==> config.mk <==
export PLATFORM = asap7
export DESIGN_NAME = ex_stage
export DESIGN_NICKNAME = d
export VERILOG_FILES = /design/src/rtl/ex_stage.sv
export SDC_FILE = /design/constraint.sdc
export NUM_CORES = 1
export LEC_CHECK = 0
export ABC_AREA = 1
export BUFFER_PORTS_ARGS = -buffer_cell BUFx3_ASAP7_75t_R
export CAP_MARGIN = 20
export CORE_MARGIN = 1
export CORE_UTILIZATION = 50
export CORNER = BC
export DETAILED_ROUTE_END_ITERATION = 12
export PLACE_DENSITY_LB_ADDON = 0.15
export SYNTH_ARGS = -nofsm -noshare
export SYNTH_HDL_FRONTEND = slang
export SYNTH_SLANG_ARGS = --single-unit
==> constraint.sdc <==
# times in ps, capacitances in fF
create_clock -name clk -period 920 [get_ports clk]
set_input_delay 184 -clock clk [delete_from_list [all_inputs] [get_ports clk]]
set_output_delay 184 -clock clk [all_outputs]
set_load 1 [all_outputs]
==> src/rtl/ex_stage.sv <==
// Execute stage: operand forwarding, ALU and the EX/MEM pipeline register.
// Also flags load-use hazards against the instruction sitting in ID.
module ex_stage #(
    parameter int D_WIDTH = 32,
    parameter int N_REGS  = 32,
    parameter int RF_SIZE = $clog2(N_REGS),
    parameter int OP_SIZE = 4
) (
    input  logic               clk,
    input  logic               rst_n,
    input  logic               en,
    input  logic               bubble,
    input  logic [RF_SIZE-1:0] rs1_ex,
    input  logic [RF_SIZE-1:0] rs2_ex,
    input  logic [D_WIDTH-1:0] rs1_val_ex,
    input  logic [D_WIDTH-1:0] rs2_val_ex,
    input  logic [D_WIDTH-1:0] imm_ex,
    input  logic [RF_SIZE-1:0] rd_ex,
    input  logic               reg_write_ex,
    input  logic               alu_src_imm_ex,
    input  logic [OP_SIZE-1:0] alu_op_ex,
    input  logic               mem_we_ex,
    input  logic               mem_re_ex,
    input  logic               mem_to_reg_ex,
    input  logic [RF_SIZE-1:0] id_rs1,
    input  logic [RF_SIZE-1:0] id_rs2,
    input  logic               wb_we,
    input  logic [RF_SIZE-1:0] wb_rd,
    input  logic [D_WIDTH-1:0] wb_data,
    output logic [D_WIDTH-1:0] alu_result_mem,
    output logic [D_WIDTH-1:0] store_data_mem,
    output logic [RF_SIZE-1:0] rd_mem,
    output logic               reg_write_mem,
    output logic               mem_we_mem,
    output logic               mem_re_mem,
    output logic               mem_to_reg_mem,
    output logic               load_use_stall
);

    // A MEM-stage load holds only an address, so it is never a forward source.
    logic mem_fwd_ok;
    logic wb_fwd_ok;
    logic [D_WIDTH-1:0] op_a;
    logic [D_WIDTH-1:0] rs2_fwd;
    logic [D_WIDTH-1:0] op_b;
    logic [D_WIDTH-1:0] alu_res;

    assign mem_fwd_ok = reg_write_mem && !mem_to_reg_mem && (rd_mem != '0);
    assign wb_fwd_ok  = wb_we && (wb_rd != '0);

    // Forward mux per source: MEM result first, then WB data, else RF.
    always_comb begin
        op_a    = rs1_val_ex;
        rs2_fwd = rs2_val_ex;
        if (mem_fwd_ok && (rd_mem == rs1_ex))
            op_a = alu_result_mem;
        else if (wb_fwd_ok && (wb_rd == rs1_ex))
            op_a = wb_data;
        if (mem_fwd_ok && (rd_mem == rs2_ex))
            rs2_fwd = alu_result_mem;
        else if (wb_fwd_ok && (wb_rd == rs2_ex))
            rs2_fwd = wb_data;
    end

    assign op_b = alu_src_imm_ex ? imm_ex : rs2_fwd;

    // ALU; unknown op codes produce zero.
    always_comb begin
        alu_res = '0;
        case (alu_op_ex)
            OP_SIZE'(0): alu_res = op_a + op_b;
            OP_SIZE'(1): alu_res = op_a - op_b;
            OP_SIZE'(2): alu_res = op_a & op_b;
            OP_SIZE'(3): alu_res = op_a | op_b;
            OP_SIZE'(4): alu_res = op_a ^ op_b;
            OP_SIZE'(5): alu_res = ($signed(op_a) < $signed(op_b))
                                   ? D_WIDTH'(1) : '0;
            default:     alu_res = '0;
        endcase
    end

    // Stall when a load in EX writes a register the ID instruction reads.
    assign load_use_stall = mem_re_ex && (rd_ex != '0) &&
                            ((rd_ex == id_rs1) || (rd_ex == id_rs2));

    // EX/MEM register: reset, then bubble, then advance, else hold.
    always_ff @(posedge clk) begin
        if (!rst_n || bubble) begin
            alu_result_mem <= '0;
            store_data_mem <= '0;
            rd_mem         <= '0;
            reg_write_mem  <= 1'b0;
            mem_we_mem     <= 1'b0;
            mem_re_mem     <= 1'b0;
            mem_to_reg_mem <= 1'b0;
        end else if (en) begin
            alu_result_mem <= alu_res;
            store_data_mem <= rs2_fwd;
            rd_mem         <= rd_ex;
            reg_write_mem  <= reg_write_ex;
            mem_we_mem     <= mem_we_ex;
            mem_re_mem     <= mem_re_ex;
            mem_to_reg_mem <= mem_to_reg_ex;
        end
    end

endmodule

==> flow_summary.yaml, run 1 <==
run_status:
  status: "finished clean"
clock_network:
  clockRootBuffer: "BUFx4"
  numClockSinks: 73
  clkSlewWorstSetupHoldPaths_ps: 20
  numCtsBuffers: 9
  htreeDepth: 3
  clockBufferDepth: 2
  insertion_delay_ps: 50
  cts_tree: "built"
  hold_buffers: 0
  cts-resized-gates: 0
  post-cts-setup-buffers: 0
logic_synthesis:
  syn_avg_cell_area_um2: 0.103
  yosysUniqueCellTypes: 44
  synth_area_um2: 184
  synth_area_leaders: "AOI21x1 (16%), OAI21x1 (12%), DFFHQNx1 (12%)"
  synth_fp_nets: 1958
  yosysWarnings: 1
  seq_area_frac_synth: 0.116
  synthFlopType: "DFFHQNx1"
  yosys_register_bits: 73
  synth_top_area_frac: 0.159
  synth_top_cell_by_area: "AOI21x1"
  postSynthCellCount: 1783
  async_reset_ff_frac: 0
detailed_routing:
  ant_nets: 0
  dr.pass1.iters: 4
  vias: 16600
  detail_route.iter0.violations: 244
  drcViolationCount: 0
  wl_per_cell_um: 2.72
  wl_um: 5770
  vias_per_cell: 7.83
cells_and_area:
  drive_above_1_share: 0.286
  area_growth_pct: 12.3
  nNetsFinal: 2153
  fin_area_um2: 207
  num_antenna_cells: 0
  n_fill_cell: 2066
worst_hold_path:
  hp-class: "reg2reg"
power_and_ir_drop:
  fin_total_pwr_uw: 603
  p_leak_uw: 0.130
  ir_drop_mv: 1.43
  p_seq_frac: 0.215
  intPower_uw: 323
  pwr-share-comb: 0.607
  netSwitchingFraction: 0.464
  p_per_area_nw_per_um2: 2920
  p_switching_uw: 280
  clockPowerShare: 0.178
critical_path:
  worst-path-max-fanout: 34
  path_class: "in2reg"
  crit_top_cell: "AOI21x1"
  cp-start-kind: "input pin"
  path_buf_inv: 3
  crit_slowest_cell: "NAND3x2"
  regToRegSetupSlack_ps: 310
  slowest_delay_ps: 69
  crit_chain: "BUFx3 -> XNOR2x2 -> NOR3x2 -> NAND3x2 -> INVx4 -> NAND2x1 -> OAI21x1 -> AOI21x1 -> XNOR2x2 -> NAND2x1 -> INVx1 -> NAND2x1 -> NOR2x1 -> OAI21x1 -> AOI21x1 -> AOI21x1 -> OA21x2 -> FAx1 -> AOI21x1 -> OA211x2 -> AOI21x1"
  cp-end-kind: "flop"
  worst_ep_required_time_ps: 961
  critPathArrivalTime_ps: 737
  crit_family: "compound AO/OA/AOI/OAI gates"
sta:
  finClkSkew_ps: 3.39
  max_freq_mhz: 1440
  slew_violations: 0
  setup_viol_count_final: 0
  finalHoldViolCount: 0
  holdWs_ps: 45.9
  rsz0062_at_grt: "false"
  worstMarginPinSlew_ps: 248
  fin_crit_sh: 0.756
  slew_headroom: 0.226
  period_needed_ps: 695
  fin_setup_tns_ps: 0
global_routing:
  grt-ovfl-total: 0
  grt_pass1_wl_um: 8490
  grt_pass1_vias: 14700
  grt_usage: 0.152
  grt_max_degree: 63
placement:
  place.gp.congestion: 0.669
  dpl_cell_area_um2: 204
  port_buffers: 245
  dp_hpwl_um: 4710
run:
  drv_cap: 0
die:
  io-pin-count: 246
  initial_utilization: 0.509
  dieArea_um2: 449
  core_um2: 361
  die_y_um: 21.2
  die_x_um: 21.2
  num_rows: 70
[kinds of logic (layout without fill, tap and decap cells)]
group | count (synthesis) | count (layout) | synth area share
AO/OA/AOI/OAI | 673 | 673 | 0.411
buffers and inverters | 377 | 577 | 0.106
XOR/XNOR | 83 | 83 | 0.0726
adder cells (fa/ha/maj) | 7 | 7 | 0.00618
flip-flops | 73 | 73 | 0.116
AND/OR/NAND/NOR | 570 | 570 | 0.289
[cell usage in the layout (no fill, tap or decap), types with 3 or more instances in the layout]
master    synthesis  layout
OAI22x1           6       6
BUFx2            46       3
DFFHQNx1         73      73
INVx3             2       3
AO22x1            4       4
OAI21x1         186     186
OR5x1             3       3
NOR3x1            6       6
NAND2x2           6       6
AO221x1          15      15
AO21x1          111     111
NOR2x1          197     197
OA211x2           6       6
OA21x2           70      70
FAx1              3       3
XOR2x1            3       3
INVx1           290     288
AOI22x1           4       4
AOI221x1          3       3
AO32x1           13      13
INVx2            17      19
NOR2x2           10      10
BUFx3            10     251
AOI211x1          3       3
XNOR2x2          27      27
OR2x2            25      25
BUFx4             1       9
NAND3x1          12      12
AND3x1           11      11
NAND2x1         221     221
AOI21x1         250     250
AND2x2           70      70
MAJx2             4       4
XOR2x2           53      53
[flip-flops by register name, indices dropped and copies added, names as in the netlist]
register / cells
reg_write_mem: 1
mem_we_mem: 1
rd_mem: 5
store_data_mem: 32
mem_to_reg_mem: 1
mem_re_mem: 1
alu_result_mem: 32
[synth_stat cells (all sizes together), types with 14 or more instances]
master	n
NOR2	207
NAND2	227
XOR2	56
AOI21	250
NAND3	14
OAI21	186
AND2	71
BUF	67
AO221	15
DFFHQN	73
AO21	111
OA21	70
XNOR2	27
OR2	25
INV	310
[layout make-up]
class	count	area, µm²	share of cell area
Inverter	310	13.9	0.0675
Sequential cell	73	21.3	0.103
Clock inverter	2	0.175	0.000847
Clock buffer	14	2.01	0.00974
Multi-Input combinational cell	1333	143	0.693
Timing Repair Buffer	251	22.0	0.106
Tap cell	140	4.08	0.0198
[per-stage QoR]
step	instances	setup WS, ps	utilization
2_1_floorplan	1783	348	-
5_1_grt	2123	219	0.572
3_3_place_gp	2107	196	0.566
4_1_cts	2123	245	0.572
6_report	2123	225	0.572
3_5_place_dp	2107	186	0.566
[power groups by stage]
stage | clock network, µW | logic [µW] | registers [µW]
after floorplan | 0 | 292 | 133
after global placement | 0 | 360 | 134
after detailed placement | 0 | 361 | 134
after CTS | 108 | 362 | 130
after global routing | 111 | 378 | 130
final | 107 | 366 | 130
[worst reg2reg max path, delay by kind of cell (launching register included)]
family / cells / stage delay, ps
and+or+nand+nor: 6 / 190
AOI/OAI and AO/OA: 10 / 176
buffers and inverters: 2 / 107
DFF: 1 / 54
xor gates and xnor gates: 1 / 43
adders and majority gates: 1 / 33
[per-layer routing]
layer  GRT usage  wire length, µm  vias up
M1             -                -     6164
M2         0.401             2330     8940
M3         0.259             2370     1359
M4        0.0528              873      164
M5        0.0339              179        4
M6             0                5        0
M7             0                0        -
[path summary, 6_finish.rpt]
kind                                                      start                         endpoint  depth (start not counted)
worst max-delay path                                  rs2_ex[1]  alu_result_mem[31]$_SDFFE_PP0P_                         21
worst min-delay path            store_data_mem[11]$_SDFFE_PP0P_  store_data_mem[11]$_SDFFE_PP0P_                          2
worst max register to register           rd_mem[1]$_SDFFE_PP0P_  alu_result_mem[31]$_SDFFE_PP0P_                         20
worst min register to register  store_data_mem[11]$_SDFFE_PP0P_  store_data_mem[11]$_SDFFE_PP0P_                          2
Power figures use the tool's default switching activity.
==> run 2: changes to the inputs <==
clock period = 620 ps   (was 920 ps; I/O delays follow)
==> run 2 against run 1 <==
Compared with the run above: clock power increased by 42%; cell count increased by 0.57%; non-clock buffer count increased by 12; via count decreased by 0.57%; design area increased by 0.64%; total power increased by 47%; die area unchanged; critical path depth unchanged; sequential share of layout area decreased by 0.065 points; largest cell class unchanged.
==> flow_summary.yaml, run 2 (synthesized netlist as in run 1, its figures left out) <==
cells_and_area:
  utilization: 0.575
  drive_above_1_share: 0.290
  nNetsFinal: 2165
  layout_commonest_cell: "INVx1"
  layout_common_cells: "INVx1 (288), BUFx3 (256), AOI21x1 (250)"
  multiInputGateArea_um2: 143
  area_growth_pct: 13.0
  num_antenna_cells: 0
  reg.largest.list: "alu_result_mem: 32 flops, store_data_mem: 32 flops, rd_mem: 5 flops"
  fin_area_um2: 208
  final-seq-area_um2: 21.3
  n_fill_cell: 2107
clock_network:
  cts-resized-gates: 0
  cts_tree: "built"
  post-cts-setup-buffers: 0
  clkSlewWorstSetupHoldPaths_ps: 19
  clockRootBuffer: "BUFx4"
  insertion_delay_ps: 51
  htreeDepth: 3
  numCtsBuffers: 9
  clockBufferDepth: 2
  hold_buffers: 0
  numClockSinks: 73
critical_path:
  regToRegSetupSlack_ps: 137
  slowest_delay_ps: 40
  crit_top_cell: "AOI21x1"
  rr_startpoint: "rd_mem[1]$_SDFFE_PP0P_"
  path_buf_inv: 4
  cp-end-kind: "flop"
  crit_family: "compound AO/OA/AOI/OAI gates"
  worst-r2r-cell-count: 19
  worst_ep_required_time_ps: 662
  cp-start-kind: "input pin"
  timing.rr.end: "alu_result_mem[31]$_SDFFE_PP0P_"
  path_class: "in2reg"
  crit_slowest_cell: "XOR2x2"
  critPathArrivalTime_ps: 554
  worst-path-max-fanout: 22
  crit_chain: "BUFx3 -> XOR2x2 -> NOR2x1 -> NAND3x2 -> BUFx6f -> BUFx3 -> AND2x2 -> OAI21x1 -> AOI21x1 -> XOR2x2 -> NOR2x1 -> INVx2 -> NOR2x1 -> NAND2x1 -> AOI21x1 -> AOI21x1 -> OA21x2 -> FAx1 -> AOI21x1 -> OA211x2 -> AOI21x1"
detailed_routing:
  detail_route.iter0.violations: 246
  vias_per_cell: 7.75
  ant_nets: 0
  wl_um: 5680
  dr.pass1.iters: 4
  vias: 16500
  wl_per_cell_um: 2.66
  drcViolationCount: 0
sta:
  setup_viol_count_final: 0
  period_needed_ps: 512
  finClkSkew_ps: 3.84
  slew_violations: 0
  finalHoldViolCount: 0
  slew_headroom: 0.142
  fin_crit_sh: 0.825
  max_freq_mhz: 1950
  fin_setup_tns_ps: 0
  holdWs_ps: 45.4
  rsz0062_at_grt: "false"
  worstMarginPinSlew_ps: 275
global_routing:
  grt_pass1_wl_um: 8310
  grt_max_degree: 57
  grt_pass1_vias: 14500
  grt-ovfl-total: 0
  grt_usage: 0.149
die:
  io-pin-count: 246
  dieArea_um2: 449
  initial_utilization: 0.509
  die_x_um: 21.2
  core_um2: 361
  die_y_um: 21.2
  num_rows: 70
power_and_ir_drop:
  fin_total_pwr_uw: 887
  p_per_area_nw_per_um2: 4270
  p_leak_uw: 0.132
  ir_drop_mv: 1.57
worst_hold_path:
  hold_depth: 2
  hp-class: "reg2reg"
  whs_endpoint: "store_data_mem[0]$_SDFFE_PP0P_"
  min_from: "store_data_mem[0]$_SDFFE_PP0P_"
placement:
  port_buffers: 245
  dpl_cell_area_um2: 206
  dp_hpwl_um: 4770
  place.gp.congestion: 0.647
run:
  drv_cap: 0
run_status:
  status: "finished clean"
-- run 2: changes by cell type in the layout (fill, tap and decap cells not counted) --
cell / delta
INVx5: +2
BUFx3: +5
BUFx24: -1
BUFx6f: +7
BUFx12: +1
BUFx2: -2
-- run 2: metrics by stage --
stage               setup WS, ps  cells
floorplan                    108   1783
global placement            61.1   2119
detailed placement          56.9   2119
CTS                          114   2135
global route                96.9   2135
finish                       108   2135
-- run 2: worst reg2reg max path: stages, from the launching register on --
cell and delay, ps:
DFFHQNx1 54, AND3x1 26, AOI21x1 16, NAND3x2 21, BUFx6f 24, OAI21x1 56
OAI21x1 18, AOI21x1 19, XNOR2x2 42, INVx2 16, NAND2x1 19, NOR2x1 18
NAND2x1 17, OAI21x1 12, AOI21x1 15, OA21x2 20, FAx1 34, AOI21x1 11
OA211x2 31, AOI21x1 9
-- run 2: worst max path at each step --
stage,cells past startpoint,endpoint,start,slack (ps)
CTS,21,alu_result_mem[31]$_SDFFE_PP0P_,wb_rd[0],114
finish,21,alu_result_mem[31]$_SDFFE_PP0P_,wb_rd[0],108
global route,21,alu_result_mem[31]$_SDFFE_PP0P_,wb_rd[0],97
global placement,21,alu_result_mem[31]$_SDFFE_PP0P_,wb_rd[0],61
floorplan,21,alu_result_mem[31]$_SDFFE_PP0P_,wb_rd[1],108
detailed placement,21,alu_result_mem[31]$_SDFFE_PP0P_,wb_rd[0],57
-- run 2: power by group --
group,switching [µW],internal (µW)
clock,78.7,73.7
combinational,335,207
sequential,7.34,185
total,421,467
-- run 2: per-layer routing --
metal	GRT usage	vias to the layer above	wire length, µm
M1	-	6187	-
M2	0.391	8811	2310
M3	0.256	1370	2350
M4	0.0505	166	825
M5	0.0375	2	202
M6	0	0	0
M7	0	-	0
-- run 2: layout make-up --
cell class / count / area share
well taps: 140 / 0.0196
clock buffers: 12 / 0.00799
flip-flops and latches: 73 / 0.102
inverters: 310 / 0.0670
repair buffers: 263 / 0.113
clock inverters: 4 / 0.00182
multi-input cells: 1333 / 0.688
